Note: the PDK is modified. The flow below ran on IHP SG13G2 with a modified .lib file, in which the cells' delays, pin capacitances and power were randomly rescaled. The results are therefore not those of the original IHP SG13G2. The other PDK files (.lef, .gds, wire RC) are unchanged.

[config.mk]
export PLATFORM = ihp-sg13g2
export DESIGN_NAME = branch_resolve_ctrl
export DESIGN_NICKNAME = d
export VERILOG_FILES = /design/src/rtl/branch_pkg.sv /design/src/rtl/branch_cmp.sv /design/src/rtl/branch_resolve_ctrl.sv
export SDC_FILE = /design/constraint.sdc
export NUM_CORES = 1
export LEC_CHECK = 0
export ABC_AREA = 1
export BUFFER_PORTS_ARGS = -buffer_cell sg13g2_buf_2
export CELL_PAD_IN_SITES_DETAIL_PLACEMENT = 0
export CELL_PAD_IN_SITES_GLOBAL_PLACEMENT = 1
export CORE_UTILIZATION = 45
export CTS_BUF_LIST = sg13g2_buf_4 sg13g2_buf_8 sg13g2_buf_16
export CTS_CLUSTER_DIAMETER = 60
export DETAILED_ROUTE_END_ITERATION = 10
export GPL_TIMING_DRIVEN = 1
export LIB_FILES = /design/modified/sg13g2_stdcell_typ_1p20V_25C.lib
export PLACE_DENSITY_LB_ADDON = 0.1
export REMOVE_ABC_BUFFERS = 1
export SLEW_MARGIN = 10
export SYNTH_ARGS = -nofsm -noshare
export SYNTH_HDL_FRONTEND = slang
export SYNTH_SLANG_ARGS = --single-unit
[constraint.sdc]
create_clock -name clk -period 1.6 [get_ports clk]
set_input_delay 0.32 -clock clk [delete_from_list [all_inputs] [get_ports clk]]
set_output_delay 0.32 -clock clk [all_outputs]
set_load 0.03 [all_outputs]
[src/rtl/branch_pkg.sv]
// Shared definitions for RV32I branch resolution: funct3 encodings, FSM states, helpers.
package branch_pkg;

  localparam logic [2:0] F3_BEQ  = 3'b000;
  localparam logic [2:0] F3_BNE  = 3'b001;
  localparam logic [2:0] F3_BLT  = 3'b100;
  localparam logic [2:0] F3_BGE  = 3'b101;
  localparam logic [2:0] F3_BLTU = 3'b110;
  localparam logic [2:0] F3_BGEU = 3'b111;

  typedef enum logic [1:0] {
    IDLE  = 2'd0,
    CMP   = 2'd1,
    REDIR = 2'd2
  } br_state_t;

  // Targets must be 4-byte aligned: no compressed-instruction support.
  function automatic logic is_misaligned(input logic [1:0] lsb);
    return lsb != 2'b00;
  endfunction

endpackage

[src/rtl/branch_cmp.sv]
// Combinational branch comparator: funct3 selects the condition; undefined encodings flag illegal.
module branch_cmp
  import branch_pkg::*;
#(
  parameter int XLEN = 32
) (
  input  logic [2:0]      funct3,
  input  logic [XLEN-1:0] rs1,
  input  logic [XLEN-1:0] rs2,
  output logic            taken,
  output logic            illegal
);

  always_comb begin
    taken   = 1'b0;
    illegal = 1'b0;
    case (funct3)
      F3_BEQ:  taken = (rs1 == rs2);
      F3_BNE:  taken = (rs1 != rs2);
      F3_BLT:  taken = ($signed(rs1) <  $signed(rs2));
      F3_BGE:  taken = ($signed(rs1) >= $signed(rs2));
      F3_BLTU: taken = (rs1 <  rs2);
      F3_BGEU: taken = (rs1 >= rs2);
      default: illegal = 1'b1;
    endcase
  end

endmodule

[src/rtl/branch_resolve_ctrl.sv]
// Branch resolution controller: one op per handshake, done 2 edges after accept (+ redirect wait when taken).
// Redirect held until fetch accepts; optional taken/not-taken counters under BRANCH_STATS_EN.
module branch_resolve_ctrl
  import branch_pkg::*;
#(
  parameter int XLEN = 32
) (
  input  logic            clk,
  input  logic            rst_n,
  input  logic            req_valid,
  output logic            req_ready,
  input  logic [2:0]      funct3,
  input  logic [XLEN-1:0] rs1,
  input  logic [XLEN-1:0] rs2,
  input  logic [XLEN-1:0] pc,
  input  logic [XLEN-1:0] imm,
  output logic            redirect_valid,
  input  logic            redirect_ready,
  output logic [XLEN-1:0] redirect_pc,
  output logic            flush,
  output logic            done,
  output logic            taken,
  output logic            illegal,
  output logic            misalign
`ifdef BRANCH_STATS_EN
  ,
  output logic [31:0]     stat_taken,
  output logic [31:0]     stat_ntaken
`endif
);

  br_state_t       state, state_nxt;
  logic [2:0]      f3_q;
  logic [XLEN-1:0] rs1_q, rs2_q, pc_q, imm_q;
  logic [XLEN-1:0] target;
  logic            cmp_taken, cmp_illegal;
  logic            accept;

  logic            redirect_valid_nxt;
  logic [XLEN-1:0] redirect_pc_nxt;
  logic            flush_nxt, done_nxt, taken_nxt, illegal_nxt, misalign_nxt;

  assign req_ready = (state == IDLE) && rst_n;
  assign accept    = req_valid && req_ready;
  assign target    = pc_q + imm_q;

  branch_cmp #(.XLEN(XLEN)) u_cmp (
    .funct3  (f3_q),
    .rs1     (rs1_q),
    .rs2     (rs2_q),
    .taken   (cmp_taken),
    .illegal (cmp_illegal)
  );

  always_ff @(posedge clk or negedge rst_n) begin
    if (!rst_n) begin
      f3_q  <= '0;
      rs1_q <= '0;
      rs2_q <= '0;
      pc_q  <= '0;
      imm_q <= '0;
    end else if (accept) begin
      f3_q  <= funct3;
      rs1_q <= rs1;
      rs2_q <= rs2;
      pc_q  <= pc;
      imm_q <= imm;
    end
  end

  always_comb begin
    state_nxt          = state;
    redirect_valid_nxt = redirect_valid;
    redirect_pc_nxt    = redirect_pc;
    flush_nxt          = 1'b0;
    done_nxt           = 1'b0;
    taken_nxt          = taken;
    illegal_nxt        = 1'b0;
    misalign_nxt       = 1'b0;
    case (state)
      IDLE: begin
        if (accept) state_nxt = CMP;
      end
      CMP: begin
        if (cmp_illegal) begin
          illegal_nxt = 1'b1;
          done_nxt    = 1'b1;
          taken_nxt   = 1'b0;
          state_nxt   = IDLE;
        end else if (cmp_taken && is_misaligned(target[1:0])) begin
          // Misaligned taken target retires as an exception, never reaches fetch.
          misalign_nxt = 1'b1;
          done_nxt     = 1'b1;
          taken_nxt    = 1'b1;
          state_nxt    = IDLE;
        end else if (cmp_taken) begin
          redirect_valid_nxt = 1'b1;
          redirect_pc_nxt    = target;
          flush_nxt          = 1'b1;
          state_nxt          = REDIR;
        end else begin
          done_nxt  = 1'b1;
          taken_nxt = 1'b0;
          state_nxt = IDLE;
        end
      end
      REDIR: begin
        if (redirect_ready) begin
          redirect_valid_nxt = 1'b0;
          done_nxt           = 1'b1;
          taken_nxt          = 1'b1;
          state_nxt          = IDLE;
        end
      end
      default: state_nxt = IDLE;
    endcase
  end

  always_ff @(posedge clk or negedge rst_n) begin
    if (!rst_n) begin
      state          <= IDLE;
      redirect_valid <= 1'b0;
      redirect_pc    <= '0;
      flush          <= 1'b0;
      done           <= 1'b0;
      taken          <= 1'b0;
      illegal        <= 1'b0;
      misalign       <= 1'b0;
    end else begin
      state          <= state_nxt;
      redirect_valid <= redirect_valid_nxt;
      redirect_pc    <= redirect_pc_nxt;
      flush          <= flush_nxt;
      done           <= done_nxt;
      taken          <= taken_nxt;
      illegal        <= illegal_nxt;
      misalign       <= misalign_nxt;
    end
  end

`ifdef BRANCH_STATS_EN
  always_ff @(posedge clk or negedge rst_n) begin
    if (!rst_n) begin
      stat_taken  <= '0;
      stat_ntaken <= '0;
    end else if (done_nxt && !illegal_nxt) begin
      if (taken_nxt) stat_taken  <= stat_taken + 32'd1;
      else           stat_ntaken <= stat_ntaken + 32'd1;
    end
  end
`endif

endmodule

[ihp-sg13g2_excerpts/config.mk]
# Excerpt of ihp-sg13g2/config.mk
# A value set with ?= is a default, which the design's own settings replace.
export DONT_USE_CELLS += \
sg13g2_lgcp_1 \
sg13g2_sighold \
sg13g2_slgcp_1 \
sg13g2_dfrbp_2
export MIN_ROUTING_LAYER    ?= Metal2
export MAX_ROUTING_LAYER    ?= Metal5
[ihp-sg13g2_excerpts/tech.lef]
# Excerpt of ihp-sg13g2/lef/sg13g2_tech.lef
LAYER Metal1
  TYPE ROUTING ;
  DIRECTION HORIZONTAL ;
  PITCH 0.42 ;
  WIDTH 0.16 ;
END Metal1
LAYER Metal2
  TYPE ROUTING ;
  DIRECTION VERTICAL ;
  PITCH 0.48 ;
  WIDTH 0.20 ;
END Metal2
LAYER Metal3
  TYPE ROUTING ;
  DIRECTION HORIZONTAL ;
  PITCH 0.42 ;
  WIDTH 0.20 ;
END Metal3
LAYER Metal4
  TYPE ROUTING ;
  DIRECTION VERTICAL ;
  PITCH 0.48 ;
  WIDTH 0.20 ;
END Metal4
LAYER Metal5
  TYPE ROUTING ;
  DIRECTION HORIZONTAL ;
  PITCH 0.42 ;
  WIDTH 0.20 ;
END Metal5
# Excerpt of ihp-sg13g2/lef/sg13g2_stdcell.lef
SITE CoreSite
  CLASS CORE ;
  SIZE 0.48 BY 3.78 ;
END CoreSite
[ihp-sg13g2_excerpts/setRC.tcl]
# Excerpt of ihp-sg13g2/setRC.tcl
# kohm/um and pF/um, for estimates until the routed wires are extracted.
set_layer_rc -layer Metal2 -resistance 2.53519E-03 -capacitance 1.69121E-04
set_layer_rc -layer Metal3 -resistance 1.54329E-03 -capacitance 1.82832E-04
set_layer_rc -layer Metal4 -resistance 6.31424E-04 -capacitance 1.66454E-04
set_layer_rc -layer Metal5 -resistance 6.84051E-04 -capacitance 8.57431E-05
set_wire_rc -signal -resistance 2.07259E-03 -capacitance 1.73072E-04
set_wire_rc -clock -resistance 2.48603E-03 -capacitance 1.44812E-04
[ihp-sg13g2_excerpts/modified/cells.lib]
/* modified .lib: these are not the original PDK's values */
/* An excerpt, not the whole library; the values are the modified ones that the flow read. Cells:
   for some kinds of gate, the type with the most total area after synthesis of run 1. Some cells of
   the worst setup path after layout of run 1 are included. Some of that path's arcs have their
   delay table, with only the index points near the path's slews and loads. Of an arc's conditions,
   only those that set its delay on the path are kept. The other tables are samples, cut to their
   first index points. Everything else is left out. */
/* /design/modified/sg13g2_stdcell_typ_1p20V_25C.lib (modified) */
library (sg13g2_stdcell_typ_1p20V_25C) {
  delay_model : table_lookup;
  capacitive_load_unit (1,pf);
  leakage_power_unit : "1pW";
  time_unit : "1ns";
  voltage_unit : "1V";
  input_threshold_pct_fall : 50;
  input_threshold_pct_rise : 50;
  nom_voltage : 1.2;
  output_threshold_pct_fall : 50;
  output_threshold_pct_rise : 50;
  slew_lower_threshold_pct_fall : 20;
  slew_lower_threshold_pct_rise : 20;
  slew_upper_threshold_pct_fall : 80;
  slew_upper_threshold_pct_rise : 80;
  power_lut_template (POWER_7x7ds1) {
    variable_1 : input_transition_time;
    variable_2 : total_output_net_capacitance;
  }
  lu_table_template (TIMING_DELAY_7x7ds1) {
    variable_1 : input_net_transition;
    variable_2 : total_output_net_capacitance;
  }
  power_lut_template (passive_POWER_7x1ds1) {
    variable_1 : input_transition_time;
  }
  cell (sg13g2_a21o_1) {
    area : 12.7008;
    pin (X) {
      direction : "output";
      function : "((A1*A2)+B1)";
      timing () {
        related_pin : "A2";
        timing_sense : positive_unate;
        timing_type : combinational;
        when : "!B1";
        cell_rise (TIMING_DELAY_7x7ds1) {
          index_1 ("0.0966, 0.174");
          index_2 ("0.001, 0.0234");
          values ( \
            "0.103762, 0.166251", \
            "0.12511, 0.188564" \
          );
        }
      }
    }
    pin (A1) {
      direction : "input";
      capacitance : 0.00372308;
      rise_capacitance : 0.00371267;
      fall_capacitance : 0.00373351;
    }
    pin (A2) {
      direction : "input";
      capacitance : 0.00384606;
      rise_capacitance : 0.0039064;
      fall_capacitance : 0.00378569;
    }
    pin (B1) {
      direction : "input";
      capacitance : 0.00360533;
      rise_capacitance : 0.00369347;
      fall_capacitance : 0.00351721;
    }
  }
  cell (sg13g2_a21oi_1) {
    area : 9.072;
    cell_leakage_power : 210.638;
    pin (Y) {
      direction : "output";
      function : "!((A1*A2)+B1)";
    }
    pin (A1) {
      direction : "input";
      capacitance : 0.00412907;
      rise_capacitance : 0.00409071;
      fall_capacitance : 0.00416743;
    }
    pin (A2) {
      direction : "input";
      capacitance : 0.0041778;
      rise_capacitance : 0.00424127;
      fall_capacitance : 0.00411433;
    }
    pin (B1) {
      direction : "input";
      capacitance : 0.00394326;
      rise_capacitance : 0.00403986;
      fall_capacitance : 0.00384667;
    }
  }
  cell (sg13g2_and2_1) {
    area : 9.072;
    cell_leakage_power : 253.202;
    pin (X) {
      direction : "output";
      function : "(A*B)";
      timing () {
        related_pin : "A";
        timing_sense : positive_unate;
        timing_type : combinational;
        cell_rise (TIMING_DELAY_7x7ds1) {
          index_1 ("0.0186, 0.0966");
          index_2 ("0.001, 0.0234, 0.039");
          values ( \
            "0.0384525, 0.0783476, 0.103695", \
            "0.0571226, 0.0975821, 0.122886" \
          );
        }
      }
    }
    pin (A) {
      direction : "input";
      capacitance : 0.00294937;
      rise_capacitance : 0.00295147;
      fall_capacitance : 0.00294726;
    }
    pin (B) {
      direction : "input";
      capacitance : 0.0029419;
      rise_capacitance : 0.00300382;
      fall_capacitance : 0.00287998;
    }
  }
  cell (sg13g2_buf_1) {
    area : 7.2576;
    cell_leakage_power : 146.722;
    pin (X) {
      direction : "output";
      function : "A";
      timing () {
        related_pin : "A";
        timing_sense : positive_unate;
        timing_type : combinational;
        cell_fall (TIMING_DELAY_7x7ds1) {
          index_1 ("0.0186, 0.0966");
          index_2 ("0.0234, 0.039");
          values ( \
            "0.0561033, 0.0742425", \
            "0.0739107, 0.0920842" \
          );
        }
      }
    }
    pin (A) {
      direction : "input";
      capacitance : 0.00278397;
      rise_capacitance : 0.00282006;
      fall_capacitance : 0.00274788;
    }
  }
  cell (sg13g2_dfrbpq_1) {
    area : 48.9888;
    cell_leakage_power : 643.25;
    pin (Q) {
      direction : "output";
      function : "IQ";
      timing () {
        related_pin : "CLK";
        timing_sense : non_unate;
        timing_type : rising_edge;
        cell_rise (TIMING_DELAY_7x7ds1) {
          index_1 ("0.0186, 0.0966");
          index_2 ("0.001, 0.0234");
          values ( \
            "0.157875, 0.223772", \
            "0.195822, 0.262299" \
          );
        }
      }
    }
    pin (CLK) {
      direction : "input";
      capacitance : 0.00312974;
      rise_capacitance : 0.00335537;
      fall_capacitance : 0.0028665;
      internal_power () {
        rise_power (passive_POWER_7x1ds1) {
          index_1 ("0.0186, 0.0966");
          values ( \
            "0.00850604, 0.00820859" \
          );
        }
      }
    }
    pin (D) {
      direction : "input";
      capacitance : 0.00160417;
      rise_capacitance : 0.00159277;
      fall_capacitance : 0.00161558;
    }
    pin (RESET_B) {
      direction : "input";
      capacitance : 0.00574793;
      rise_capacitance : 0.00575915;
      fall_capacitance : 0.00573857;
    }
    ff (IQ,IQN) {
      clear : "RESET_B'";
      clocked_on : "CLK";
      next_state : "D";
    }
  }
  cell (sg13g2_inv_1) {
    area : 5.4432;
    cell_leakage_power : 115.926;
    pin (Y) {
      direction : "output";
      function : "!(A)";
    }
    pin (A) {
      direction : "input";
      capacitance : 0.00381371;
      rise_capacitance : 0.00388254;
      fall_capacitance : 0.00374489;
    }
  }
  cell (sg13g2_inv_8) {
    area : 18.144;
    pin (Y) {
      direction : "output";
      function : "!(A)";
      timing () {
        related_pin : "A";
        timing_sense : negative_unate;
        timing_type : combinational;
        cell_fall (TIMING_DELAY_7x7ds1) {
          index_1 ("0.0186, 0.0966");
          index_2 ("0.001, 0.1872");
          values ( \
            "0.00828729, 0.0376035", \
            "0.0161641, 0.0613007" \
          );
        }
      }
    }
    pin (A) {
      direction : "input";
      capacitance : 0.0298594;
      rise_capacitance : 0.0303933;
      fall_capacitance : 0.0293256;
    }
  }
  cell (sg13g2_mux2_1) {
    area : 18.144;
    cell_leakage_power : 364.582;
    pin (X) {
      direction : "output";
      function : "(!S*A0)+(S*A1)";
      timing () {
        related_pin : "A0";
        timing_sense : positive_unate;
        timing_type : combinational;
        cell_rise (TIMING_DELAY_7x7ds1) {
          index_1 ("0.0186, 0.0966, 0.174");
          index_2 ("0.001, 0.0234");
          values ( \
            "0.055989, 0.106037", \
            "0.081157, 0.13144", \
            "0.0982836, 0.1492" \
          );
        }
      }
      internal_power () {
        related_pin : "S";
        rise_power (POWER_7x7ds1) {
          index_1 ("0.0186, 0.0966, 0.174");
          index_2 ("0.001, 0.0234");
          values ( \
            "0.00907677, 0.00945737", \
            "0.00898543, 0.00934673", \
            "0.00895423, 0.00924473" \
          );
        }
      }
    }
    pin (A0) {
      direction : "input";
      capacitance : 0.00297519;
      rise_capacitance : 0.00302062;
      fall_capacitance : 0.00292975;
    }
    pin (A1) {
      direction : "input";
      capacitance : 0.00308653;
      rise_capacitance : 0.00313178;
      fall_capacitance : 0.00304128;
    }
    pin (S) {
      direction : "input";
      capacitance : 0.00540383;
      rise_capacitance : 0.00545335;
      fall_capacitance : 0.00535431;
    }
  }
  cell (sg13g2_nand2_1) {
    area : 7.2576;
    cell_leakage_power : 93.4324;
    pin (Y) {
      direction : "output";
      function : "!(A*B)";
      internal_power () {
        related_pin : "B";
        rise_power (POWER_7x7ds1) {
          index_1 ("0.0186, 0.0966");
          index_2 ("0.001, 0.0234");
          values ( \
            "0.00241687, 0.00259967", \
            "0.00222786, 0.00243101" \
          );
        }
      }
    }
    pin (A) {
      direction : "input";
      capacitance : 0.00285707;
      rise_capacitance : 0.00289836;
      fall_capacitance : 0.00281578;
    }
    pin (B) {
      direction : "input";
      capacitance : 0.00294834;
      rise_capacitance : 0.00306507;
      fall_capacitance : 0.0028316;
    }
  }
  cell (sg13g2_nand4_1) {
    area : 10.8864;
    pin (Y) {
      direction : "output";
      function : "!(A*B*C*D)";
      timing () {
        related_pin : "A";
        timing_sense : negative_unate;
        timing_type : combinational;
        cell_fall (TIMING_DELAY_7x7ds1) {
          index_1 ("0.0186, 0.0966, 0.174");
          index_2 ("0.001, 0.0234, 0.039");
          values ( \
            "0.0325711, 0.13464, 0.204468", \
            "0.0474718, 0.153616, 0.223705", \
            "0.0579707, 0.172565, 0.243095" \
          );
        }
      }
    }
    pin (A) {
      direction : "input";
      capacitance : 0.00284232;
      rise_capacitance : 0.00287345;
      fall_capacitance : 0.00281118;
    }
    pin (B) {
      direction : "input";
      capacitance : 0.00298024;
      rise_capacitance : 0.00307591;
      fall_capacitance : 0.00288455;
    }
    pin (C) {
      direction : "input";
      capacitance : 0.00299878;
      rise_capacitance : 0.00310704;
      fall_capacitance : 0.00289052;
    }
    pin (D) {
      direction : "input";
      capacitance : 0.00296935;
      rise_capacitance : 0.00309006;
      fall_capacitance : 0.00284865;
    }
  }
  cell (sg13g2_nor2_1) {
    area : 7.2576;
    cell_leakage_power : 165.018;
    pin (Y) {
      direction : "output";
      function : "!(A+B)";
    }
    pin (A) {
      direction : "input";
      capacitance : 0.00297987;
      rise_capacitance : 0.00295194;
      fall_capacitance : 0.0030078;
    }
    pin (B) {
      direction : "input";
      capacitance : 0.00286068;
      rise_capacitance : 0.00293291;
      fall_capacitance : 0.00278843;
    }
  }
  cell (sg13g2_nor4_1) {
    area : 10.8864;
    pin (Y) {
      direction : "output";
      function : "!(A+B+C+D)";
      timing () {
        related_pin : "D";
        timing_sense : negative_unate;
        timing_type : combinational;
        cell_rise (TIMING_DELAY_7x7ds1) {
          index_1 ("0.0186, 0.0966, 0.174");
          index_2 ("0.001, 0.0234");
          values ( \
            "0.0413438, 0.197597", \
            "0.0555294, 0.212373", \
            "0.0665475, 0.228092" \
          );
        }
      }
    }
    pin (A) {
      direction : "input";
      capacitance : 0.00292701;
      rise_capacitance : 0.00289335;
      fall_capacitance : 0.00296067;
    }
    pin (B) {
      direction : "input";
      capacitance : 0.00294294;
      rise_capacitance : 0.00293399;
      fall_capacitance : 0.00295188;
    }
    pin (C) {
      direction : "input";
      capacitance : 0.00291288;
      rise_capacitance : 0.00292645;
      fall_capacitance : 0.00289931;
    }
    pin (D) {
      direction : "input";
      capacitance : 0.00277594;
      rise_capacitance : 0.00286597;
      fall_capacitance : 0.00268592;
    }
  }
  cell (sg13g2_o21ai_1) {
    area : 9.072;
    cell_leakage_power : 243.149;
    pin (Y) {
      direction : "output";
      function : "!((A1+A2)*B1)";
      timing () {
        related_pin : "B1";
        timing_sense : negative_unate;
        timing_type : combinational;
        when : "(!A1 * A2)";
        cell_fall (TIMING_DELAY_7x7ds1) {
          index_1 ("0.0186, 0.0966");
          index_2 ("0.001, 0.0234");
          values ( \
            "0.0204568, 0.0840321", \
            "0.0343835, 0.110486" \
          );
        }
      }
    }
    pin (A1) {
      direction : "input";
      capacitance : 0.00441673;
      rise_capacitance : 0.00453808;
      fall_capacitance : 0.00429539;
    }
    pin (A2) {
      direction : "input";
      capacitance : 0.00437619;
      rise_capacitance : 0.00462108;
      fall_capacitance : 0.00413129;
    }
    pin (B1) {
      direction : "input";
      capacitance : 0.00420462;
      rise_capacitance : 0.0043225;
      fall_capacitance : 0.00408673;
    }
  }
  cell (sg13g2_or2_2) {
    area : 10.8864;
    cell_leakage_power : 166.438;
    pin (X) {
      direction : "output";
      function : "(A+B)";
      timing () {
        related_pin : "A";
        timing_sense : positive_unate;
        timing_type : combinational;
        cell_rise (TIMING_DELAY_7x7ds1) {
          index_1 ("0.0186, 0.0966, 0.174");
          index_2 ("0.001, 0.0468");
          values ( \
            "0.0346202, 0.0718572", \
            "0.0562234, 0.09386", \
            "0.070981, 0.109732" \
          );
        }
      }
    }
    pin (A) {
      direction : "input";
      capacitance : 0.00240697;
      rise_capacitance : 0.00239548;
      fall_capacitance : 0.00241846;
    }
    pin (B) {
      direction : "input";
      capacitance : 0.00223796;
      rise_capacitance : 0.00228931;
      fall_capacitance : 0.0021866;
    }
  }
  cell (sg13g2_xor2_1) {
    area : 14.5152;
    cell_leakage_power : 314.189;
    pin (X) {
      direction : "output";
      function : "(A^B)";
      timing () {
        related_pin : "A";
        timing_sense : non_unate;
        timing_type : combinational;
        cell_rise (TIMING_DELAY_7x7ds1) {
          index_1 ("0.0186, 0.0966, 0.174");
          index_2 ("0.001, 0.0234, 0.039");
          values ( \
            "0.046981, 0.152534, 0.224826", \
            "0.0698717, 0.179014, 0.251542", \
            "0.08388, 0.201304, 0.274439" \
          );
        }
      }
    }
    pin (A) {
      direction : "input";
      capacitance : 0.00563036;
      rise_capacitance : 0.00569738;
      fall_capacitance : 0.00556334;
    }
    pin (B) {
      direction : "input";
      capacitance : 0.0050329;
      rise_capacitance : 0.00511243;
      fall_capacitance : 0.00495336;
    }
  }
}
Results with the modified .lib:
* The excerpt's cells in the synthesized netlist of run 1 *
instances and area
  cell type         count  total area (sq um)
  dfrbpq_1          171    8377.1
  nand2_1           213    1545.9
  mux2_1            80     1451.5
  o21ai_1           87     789.3
  inv_1             108    587.9
  nor2_1            68     493.5
  xor2_1            20     290.3
  a21oi_1           30     272.2
  or2_2             13     141.5
  buf_1             19     137.9
  a21o_1            6      76.2
  nor4_1            4      43.5
  nand4_1           2      21.8
  and2_1            2      18.1
  inv_8             1      18.1
  other types (21)  153    1774.2
  total             977    16039.0

* Cell delays on the worst setup path of the routed design of run 1 *
Loads are pin plus wire capacitance. Wire resistance can move a delay away from a plain table lookup.

launch
  path kind = register to register
  clock arrival at the launching flip-flop = 0.1906 ns

arc by arc
  cell type  pins    edges       wire delay to the input (ns)  input slew (ns)  fanout  load capacitance (pF)  arc delay (ns)
  dfrbpq_1   CLK->Q  rise->rise  0.0000                        0.0136           3       0.0131                 0.1909
  nand2b_1   A_N->Y  rise->rise  0.0001                        0.0624           2       0.0094                 0.0544
  o21ai_1    B1->Y   rise->fall  0.0000                        0.0303           1       0.0084                 0.0443
  a21oi_2    B1->Y   fall->rise  0.0001                        0.0472           3       0.0120                 0.0734
  nand4_1    A->Y    rise->fall  0.0001                        0.0673           2       0.0108                 0.0877
  nor4_1     D->Y    fall->rise  0.0001                        0.0888           2       0.0125                 0.1344
  a21o_1     A2->X   rise->rise  0.0002                        0.1514           1       0.0067                 0.1350
  nand2_1    A->Y    rise->fall  0.0001                        0.0379           1       0.0040                 0.0278
  nand3_1    A->Y    fall->rise  0.0000                        0.0212           2       0.0085                 0.0274
  nand2b_1   A_N->Y  rise->rise  0.0001                        0.0301           1       0.0035                 0.0367
  nand3_1    A->Y    rise->fall  0.0000                        0.0198           1       0.0047                 0.0380
  a21oi_1    B1->Y   fall->rise  0.0001                        0.0381           1       0.0050                 0.0664
  nor2_1     B->Y    rise->fall  0.0000                        0.0609           1       0.0060                 0.0279
  nand2_2    B->Y    fall->rise  0.0000                        0.0197           2       0.0118                 0.0230
  nand2_2    A->Y    rise->fall  0.0001                        0.0211           2       0.0098                 0.0273
  nor2_2     B->Y    fall->rise  0.0000                        0.0297           2       0.0367                 0.0829
  inv_8      A->Y    rise->fall  0.0004                        0.0954           6       0.0396                 0.0250
  buf_1      A->X    fall->fall  0.0007                        0.0172           5       0.0273                 0.0599
  buf_1      A->X    fall->fall  0.0007                        0.0471           8       0.0347                 0.0755
  o21ai_1    A2->Y   fall->rise  0.0004                        0.0588           1       0.0028                 0.0578

end of the path
  data arrival time = 1.4897 ns
  required time = 1.6688 ns
  path slack = 0.1791 ns

Results with the modified .lib:
==> results of run 1 <==
-- logic make-up after synthesis --
| kind of cell | share of synthesized area |
|---|---|
| AOI/OAI and AO/OA | 0.0809 |
| muxes | 0.0930 |
| DFF | 0.522 |
| and+or+nand+nor | 0.215 |
| xor gates and xnor gates | 0.0253 |
| buffers and inverters | 0.0632 |
-- cell type report --
class,instances,area [µm²],area share
sequential,171,8380,0.433
multi-input combinational,664,6650,0.344
timing repair buffer,244,2090,0.108
clock buffer,49,1500,0.0778
inverter,116,664,0.0343
clock inverter,11,59.9,0.00310
-- worst max-delay path, cell delays in order (launching register included) --
cell and delay (ns):
dfrbpq_1 0.19, nand2b_1 0.05, o21ai_1 0.04, a21oi_2 0.07
nand4_1 0.09, nor4_1 0.13, a21o_1 0.14, nand2_1 0.03
nand3_1 0.03, nand2b_1 0.04, nand3_1 0.04, a21oi_1 0.07
nor2_1 0.03, nand2_2 0.02, nand2_2 0.03, nor2_2 0.08
inv_8 0.03, buf_1 0.06, buf_1 0.08, o21ai_1 0.06
-- layout by cell type (no fill, tap or decap) --
cell        n
nand2_1   213
buf_2     174
dfrbpq_1  171
inv_1     119
o21ai_1    87
mux2_1     80
buf_1      70
nor2_1     68
nand2_2    44
buf_8      33
a21oi_1    30
nand3_1    28
xor2_1     20
buf_16     16
nand2b_1   14
or2_2      13
nor2b_1     9
a22oi_1     8
xnor2_1     8
a21o_1      6
nor3_1      6
inv_2       5
or2_1       5
nor3_2      4
nor4_1      4
a221oi_1    3
nor2_2      2
nor2b_2     2
a21oi_2     2
nand4_1     2
inv_4       2
and2_1      2
mux2_2      2
nand3b_1    1
nor4_2      1
inv_8       1
-- worst paths after layout --
check                               start             end  slack (ns)
setup reg to reg                rs1_q[14]  redirect_pc[6]        0.18
max in group asynchronous           rst_n         pc_q[5]        0.61
hold reg to reg            redirect_pc[1]  redirect_pc[1]        0.24
setup / recovery                rs1_q[14]  redirect_pc[6]        0.18
hold / removal                    rs1[20]       rs1_q[20]        0.23
min in group asynchronous           rst_n       imm_q[30]        0.31
-- power by group --
group / total, mW / switching (mW) / internal (mW)
registers: 6.21 / 0.513 / 5.70
logic: 4.13 / 2.31 / 1.83
clock network: 4.56 / 1.58 / 2.98
total: 14.9 / 4.40 / 10.5
-- layer usage --
layer   global-route usage  part of all wire  vias up
Metal1                   -                 -     3830
Metal2               0.191              0.53     3014
Metal3               0.135              0.46       37
Metal4                   0            0.0078        0
Metal5                   0                 0        -
-- state kept, by name (all words and copies together) (netlist names), 2 cells and up --
| signal | cells |
|---|---|
| f3_q | 3 |
| imm_q | 32 |
| pc_q | 32 |
| redirect_pc | 32 |
| rs1_q | 32 |
| rs2_q | 32 |
| state | 2 |
==> metrics.txt, run 1 <==
Die Area=50100 µm²; hold buffers post-CTS=0; Placed Cells incl. Taps=1195; core area=34900 µm²; Hold Path Stages=3; fin nets=1381; Post-CTS Setup Bufs=0; failing checks=max-fanout violations; share of layout cells above drive strength 1=0.240; initial antenna violation count=0; Area after DPL=17800 µm²; worst reg-to-reg path cell count=19; maximum vdd drop=13700 µV; Static Leak=1660 nW; share of the synthesized area in the top cell type=0.522; Yosys cell types=36; routed wl Metal4=231 µm; Final Util=0.555; root buffer cell=buf_8; Cell Rows=49; synth-to-layout area growth=20.6%; CP Capture Type=flip-flop; final number of hold-violating endpoints=0; top post-synthesis cells by count=nand2_1 (213), dfrbpq_1 (171), inv_1 (108); Final setup viols=0; vias in the first global route=7526; Synth Register Bits=171; Post-Synthesis Cell Area=16000 µm²; cell taking the most area after synthesis=dfrbpq_1; CP Max Fanout=8; DP Wirelength=24000 µm; Arr. time, crit path=1.49 ns; DR WL Metal3=13700 µm; Tot GR Track Use=0.0800; DRC Markers=0; CP required=1.67 ns; global-route wire length before repair=47300 µm; Min-Delay Path Class=in -> reg; 1st-pass router iterations=4; port buffer count=173; number of antenna repair diodes=0; GRT overflow=0; post-route design area=19300 µm²; global placement routability congestion=0.523; DP Worst Slack=0.173 ns; pin count of the biggest net entering global routing=17; f_max=704 MHz; ANT nets after route=0; H-tree depth=5; Iteration-0 DRC Markers=263; post_cts resized=0; Reg clk slew, reported paths=0.02 ns; Die Ht=224 µm; Starting Density=0.460; RSZ-0062 raised after global routing=false; Syn. warnings=1; max-cap viol count=0; Metal2 Wirelength=15700 µm; tap cells=0; max-fanout violation count=1; final wirelength=29700 µm; fin. max-slew vios=0; setup TNS=0 ns; Worst-Skew Late Latency=0.19 ns; vias per inst=5.48; Final min period=1.42 ns; PwrDens=771 nW/µm²; Syn Area/Cell=16.4 µm²; Slew Limit Headroom=0.932; Pwr Total=14.9 mW; startpoint types=flip-flop; most common flop cell mapped by yosys=dfrbpq_1; IO Count=174; Mapped Cells=977; Clock Skew=0.00271 ns; sequential share of the synthesized area=0.522; Tightest Pin Transition=0.170 ns; period utilization=0.888; count leader, synth=nand2_1; CTS tree=built; Finished Layout Cells=1255; worst hold margin=0.235 ns; routed wire length per instance=23.6 µm; outcome=finished with violations; Fill cells=1954; CTS max path bufs=3; leading post-synthesis cells by cell area=dfrbpq_1 (52%), nand2_1 (9.6%), mux2_1 (9.0%); setup ws final=0.179 ns; Sinks on Clock Net=171; WS Path Type=reg -> reg; CTS Buf Count=49; die width=224 µm; Vias=6881
(Power assumes the default switching activity.)
==> inputs of run 2 (changes only) <==
--- a/config.mk
+++ b/config.mk
@@ -5,7 +5,6 @@
 export SDC_FILE = /design/constraint.sdc
 export NUM_CORES = 1
 export LEC_CHECK = 0
-export ABC_AREA = 1
 export BUFFER_PORTS_ARGS = -buffer_cell sg13g2_buf_2
 export CELL_PAD_IN_SITES_DETAIL_PLACEMENT = 0
 export CELL_PAD_IN_SITES_GLOBAL_PLACEMENT = 1
Results with the modified .lib:
==> metrics.txt, run 2 <==
Net Sw Frac=0.303; setup ws final=0.0113 ns; Logic pwr share=0.287; die width=229 µm; Min-Delay Path Class=in -> reg; sequential power share=0.413; tap cells=0; RSZ-0062 raised after global routing=true; Sw Pwr=4.61 mW; leading post-synthesis cells by cell area=dfrbpq_1 (49%), mux2_1 (9.7%), o21ai_1 (5.9%); Reg clk slew, reported paths=0.02 ns; DRC Markers=0; share of the synthesized area in the top cell type=0.494; initial antenna violation count=0; vias per inst=5.94; Die Ht=229 µm; Reg area=8400 µm²; Cell Rows=50; DP Wirelength=27200 µm; Iteration-0 DRC Markers=356; H-tree depth=5; period utilization=0.993; CP Capture Type=flip-flop; most common flop cell mapped by yosys=dfrbpq_1; GRT overflow=0; Syn. warnings=1; Metal2 Resource Use GR=0.205; gr busiest metal=Metal2; Sinks on Clock Net=171; most frequent cells in the layout=buf_2 (185), dfrbpq_1 (160), o21ai_1 (111), nand2_1 (111), buf_1 (107); Worst-Skew Late Latency=0.20 ns; Internal Power=10.6 mW; global-route wire length before repair=53300 µm; CTS Buf Count=49; Static Leak=1710 nW; failing checks=max-fanout violations; top post-synthesis cells by count=dfrbpq_1 (171), nand2_1 (112), o21ai_1 (111); pin count of the biggest net entering global routing=17; Post-Synthesis Cell Area=17000 µm²; Yosys cell types=30; outcome=finished with violations; setup TNS=0 ns; CTS max path bufs=3; share of layout cells above drive strength 1=0.197; Synth Register Bits=171; port buffer count=173; CTS tree=built; fin nets=1430; PwrDens=733 nW/µm²; CP required=1.66 ns; max-cap viol count=0; Slew Limit Headroom=0.918; Syn Area/Cell=17.0 µm²; IO Count=174; WS Path Type=reg -> reg; Pwr Total=15.2 mW; Clock Skew=0.00865 ns; worst hold margin=0.231 ns; global placement routability congestion=0.523; global-route Metal3 utilization=0.147; startpoint types=flip-flop; leading cell type in the layout, fill and taps excluded=buf_2; final wirelength=34100 µm; Multi-input gate area=7990 µm²; Final Util=0.567; Mapped Cells=998; root buffer cell=buf_8; ANT nets after route=0; maximum vdd drop=8360 µV; Die Area=52500 µm²; Starting Density=0.464; Tightest Pin Transition=0.205 ns; DP Worst Slack=-0.124 ns; max-fanout violation count=1; Vias=7741; Clock Power Share=0.301; routed wire length per instance=26.1 µm; core area=36600 µm²; sequential share of the synthesized area=0.494; final number of hold-violating endpoints=0; Tot GR Track Use=0.0868; vias in the first global route=8266; f_max=629 MHz; r2r setup slk=0.01 ns; Final min period=1.59 ns; fin. max-slew vios=0; CP Max Fanout=5; Fill cells=2013; Metal4 GRT Util=0; Arr. time, crit path=1.65 ns; count leader, synth=dfrbpq_1; Final setup viols=0; hold buffers post-CTS=0; synth-to-layout area growth=22.1%; 1st-pass router iterations=4; cell taking the most area after synthesis=dfrbpq_1; number of antenna repair diodes=0
run 2: cell count changes in the layout (fill, tap and decap cells not counted), sizes merged, moves of 23 or more:
cell | before | now
buf | 293 | 342
inv | 127 | 65
nand2 | 257 | 112
nor2 | 70 | 47
o21ai | 87 | 111
xnor2 | 8 | 44
run 2: area by class of cell:
cell class,instances,share of cell area
inverter,54,0.0142
timing repair buffer,293,0.119
clock inverter,11,0.00289
sequential,171,0.405
clock buffer,49,0.0726
multi-input combinational,726,0.386
run 2: logic make-up (layout without fill, tap and decap cells):
kind of cell              count (synthesis)  count (layout)  share of synthesized area
xor gates and xnor gates                 73              73                     0.0625
and+or+nand+nor                         364             364                      0.190
muxes                                    91              91                     0.0973
buffers and inverters                   101             407                     0.0384
DFF                                     171             171                      0.494
AOI/OAI and AO/OA                       198             198                      0.118
run 2: final timing paths:
| kind | endpoint | cells past startpoint | from |
|---|---|---|---|
| min in group asynchronous | pc_q[14] | 1 | rst_n |
| setup / recovery | redirect_pc[31] | 16 | pc_q[2] |
| max in group asynchronous | rs2_q[7] | 6 | rst_n |
| setup reg to reg | redirect_pc[31] | 16 | pc_q[2] |
| hold / removal | imm_q[22] | 3 | imm[22] |
| hold reg to reg | redirect_pc[0] | 1 | redirect_pc[0] |
run 2: stage by stage:
| step | instance area [µm²] | cells |
|---|---|---|
| 5_1_grt | 20700 | 1304 |
| 3_3_place_gp | 19000 | 1230 |
| 2_1_floorplan | 16600 | 951 |
| 4_1_cts | 20600 | 1291 |
| 3_5_place_dp | 19000 | 1230 |
| 6_report | 20700 | 1304 |
run 2: critical path, stage by stage, from the launching register on:
cell and delay, ns:
dfrbpq_2 0.21, a21oi_2 0.07, a221oi_1 0.13, buf_2 0.06, o21ai_1 0.06, a221oi_1 0.16, buf_2 0.06, a21o_1 0.12
a221oi_1 0.08, buf_2 0.06, a21o_2 0.13, buf_1 0.04, and4_1 0.05, buf_1 0.04, nor2_1 0.05, a21oi_1 0.07
a22oi_1 0.07
run 2: repair_timing:
action / CTS / global route
setup buffers: 1 / 13
cloned: 0 / 0
pin swaps: 3 / 15
resized for setup: 6 / 16
setup endpoints to repair: 7 / 34
run 2: power by group through the flow:
stage	registers (mW)	clock network, mW	logic, mW
2_1_floorplan	6.46	0	2.77
3_3_place_gp	6.27	0	4.23
3_5_place_dp	6.27	0	4.27
4_1_cts	6.28	4.62	4.29
5_1_grt	6.40	4.79	4.79
6_report	6.26	4.57	4.35
run 2: routing by layer:
layer / routed length [µm] / part of all wire
Metal2: 17600 / 0.52
Metal3: 15900 / 0.47
Metal4: 559 / 0.016
Metal5: 0 / 0
==> inputs of run 3 (changes only) <==
--- a/config.mk
+++ b/config.mk
@@ -15,8 +15,8 @@
 export GPL_TIMING_DRIVEN = 1
 export LIB_FILES = /design/modified/sg13g2_stdcell_typ_1p20V_25C.lib
 export PLACE_DENSITY_LB_ADDON = 0.1
-export REMOVE_ABC_BUFFERS = 1
 export SLEW_MARGIN = 10
 export SYNTH_ARGS = -nofsm -noshare
 export SYNTH_HDL_FRONTEND = slang
+export SYNTH_HIERARCHICAL = 1
 export SYNTH_SLANG_ARGS = --single-unit
Results with the modified .lib:
==> metrics.txt, run 3 <==
leading cell type in the layout, fill and taps excluded=buf_2; Area after DPL=19400 µm²; Cell Rows=50; number of antenna repair diodes=0; hold buffers post-CTS=0; IO Count=174; post-route design area=21300 µm²; RSZ-0062 raised after global routing=true; WS Path Type=reg -> reg; Starting Density=0.461; root buffer cell=buf_8; final number of hold-violating endpoints=0; period utilization=1.05; cell taking the most area after synthesis=dfrbpq_1; DP Wirelength=27000 µm; 1st-pass router iterations=8; Metal2 Wirelength=17100 µm; leading post-synthesis cells by cell area=dfrbpq_1 (50%), mux2_1 (13%), o21ai_1 (4.9%); Arr. time, crit path=1.74 ns; Vias=7678; vias in the first global route=8281; most frequent cells in the layout=buf_2 (191), dfrbpq_1 (165), buf_1 (153); pin count of the biggest net entering global routing=17; sequential share of the synthesized area=0.499; setup ws final=-0.0840 ns; Clock Skew=0.00466 ns; CP Max Fanout=4; Syn Area/Cell=17.8 µm²; port buffer count=173; DRC Markers=0; core area=36500 µm²; Clock Power Share=0.300; count leader, synth=dfrbpq_1; synth-to-layout area growth=27.1%; top post-synthesis cells by count=dfrbpq_1 (171), mux2_1 (117), o21ai_1 (91); Tot GR Track Use=0.0870; Die Ht=228 µm; Static Leak=1640 nW; Logic pwr share=0.296; vias per inst=5.78; Yosys cell types=35; Reg clk slew, reported paths=0.02 ns; Slew Limit Headroom=0.912; CTS Buf Count=49; Mapped Nets=1078; Final setup viols=18; Net Sw Frac=0.296; PwrDens=712 nW/µm²; initial antenna violation count=0; routed wl Metal4=337 µm; final wirelength=33800 µm; max-cap viol count=0; Placed Cells incl. Taps=1257; max-fanout violation count=1; share of the synthesized area in the top cell type=0.499; Finished Layout Cells=1328; failing checks=max-fanout violations, negative setup slack; most common flop cell mapped by yosys=dfrbpq_1; f_max=594 MHz; Tightest Pin Transition=0.219 ns; DP Worst Slack=-0.184 ns; Syn. warnings=4; Min-Delay Path Class=in -> reg; DR WL Metal3=16400 µm; Sinks on Clock Net=171; GRT overflow=0; maximum vdd drop=13200 µV; global-route wire length before repair=53000 µm; CP Capture Type=flip-flop; Final min period=1.68 ns; CTS tree=built; Mapped Cells=943; startpoint types=flip-flop; CP required=1.66 ns; CTS max path bufs=3; fin nets=1453; routed wire length per instance=25.4 µm; outcome=finished with violations; share of layout cells above drive strength 1=0.212; Internal Power=10.7 mW; fin. max-slew vios=0; ANT nets after route=0; Worst-Skew Late Latency=0.19 ns; Sw Pwr=4.50 mW; Iteration-0 DRC Markers=270; H-tree depth=5; worst hold margin=0.233 ns; Die Area=52100 µm²; tap cells=0; die width=228 µm; global placement routability congestion=0.511; Post-Synthesis Cell Area=16800 µm²; Synth Register Bits=171; sequential power share=0.404
run 3: per-layer routing:
layer	global-route usage	up-vias	share of wire
Metal4	0	0	0.010
Metal2	0.200	3403	0.51
Metal3	0.152	76	0.48
Metal1	-	4199	-
Metal5	0	-	0
run 3: worst max-delay path, cell delays in order, from the launching register on:
cell and delay [ns]:
dfrbpq_2 0.18, xor2_1 0.10, a21oi_1 0.05, a22oi_1 0.07, nand4_1 0.07, a221oi_1 0.15
buf_2 0.07, a21oi_2 0.04, a221oi_1 0.13, buf_2 0.06, mux2_1 0.11, nand4_1 0.02
nor2b_2 0.07, nand2_2 0.03, nand2b_1 0.05, buf_4 0.04, inv_2 0.01, and3_1 0.06
nor2_1 0.02, a221oi_1 0.13, a221oi_1 0.08
run 3: final timing paths:
path                            cells past startpoint  slack (ns)         endpoint           start
min in group asynchronous                           1        0.33  redirect_pc[11]           rst_n
worst min-delay path                                3        0.23         pc_q[13]          pc[13]
worst max-delay path                               20       -0.08  redirect_pc[31]        rs1_q[4]
worst max register to register                     20       -0.08  redirect_pc[31]        rs1_q[4]
worst min register to register                      1        0.24   redirect_pc[1]  redirect_pc[1]
max in group asynchronous                           6        0.68         pc_q[30]           rst_n
run 3: cell families after synthesis:
| logic type | synth area share |
|---|---|
| buffers and inverters | 0.0311 |
| AOI/OAI and AO/OA | 0.111 |
| muxes | 0.129 |
| xor gates and xnor gates | 0.0605 |
| DFF | 0.499 |
| and+or+nand+nor | 0.170 |
run 3: timing repair:
item,CTS,global route
setup buffers,6,4
setup endpoints to repair,34,34
resized for setup,31,19
pin swaps,10,19
run 3: layout make-up:
class | instances | area (µm²)
Timing Repair Buffer | 361 | 3210
Inverter | 39 | 216
Clock buffer | 49 | 1500
Clock inverter | 12 | 65.3
Sequential cell | 171 | 8390
Multi-Input combinational cell | 696 | 7970
Fill cell | 2051 | 15100
run 3: power by group through the flow:
stage | clock network [mW] | logic (mW) | registers (mW)
floorplan | 0 | 2.84 | 6.36
global placement | 0 | 4.40 | 6.14
detailed placement | 0 | 4.45 | 6.15
CTS | 4.62 | 4.50 | 6.15
global route | 4.83 | 4.97 | 6.26
finish | 4.56 | 4.50 | 6.13
run 3: stage by stage:
stage / TNS (ns) / util / power [mW]
floorplan: -0.0146 / - / 9.20
global placement: -2.86 / 0.533 / 10.5
detailed placement: -3.89 / 0.533 / 10.6
CTS: -0.161 / 0.581 / 15.3
global route: -2.94 / 0.585 / 16.1
finish: -0.290 / 0.585 / 15.2
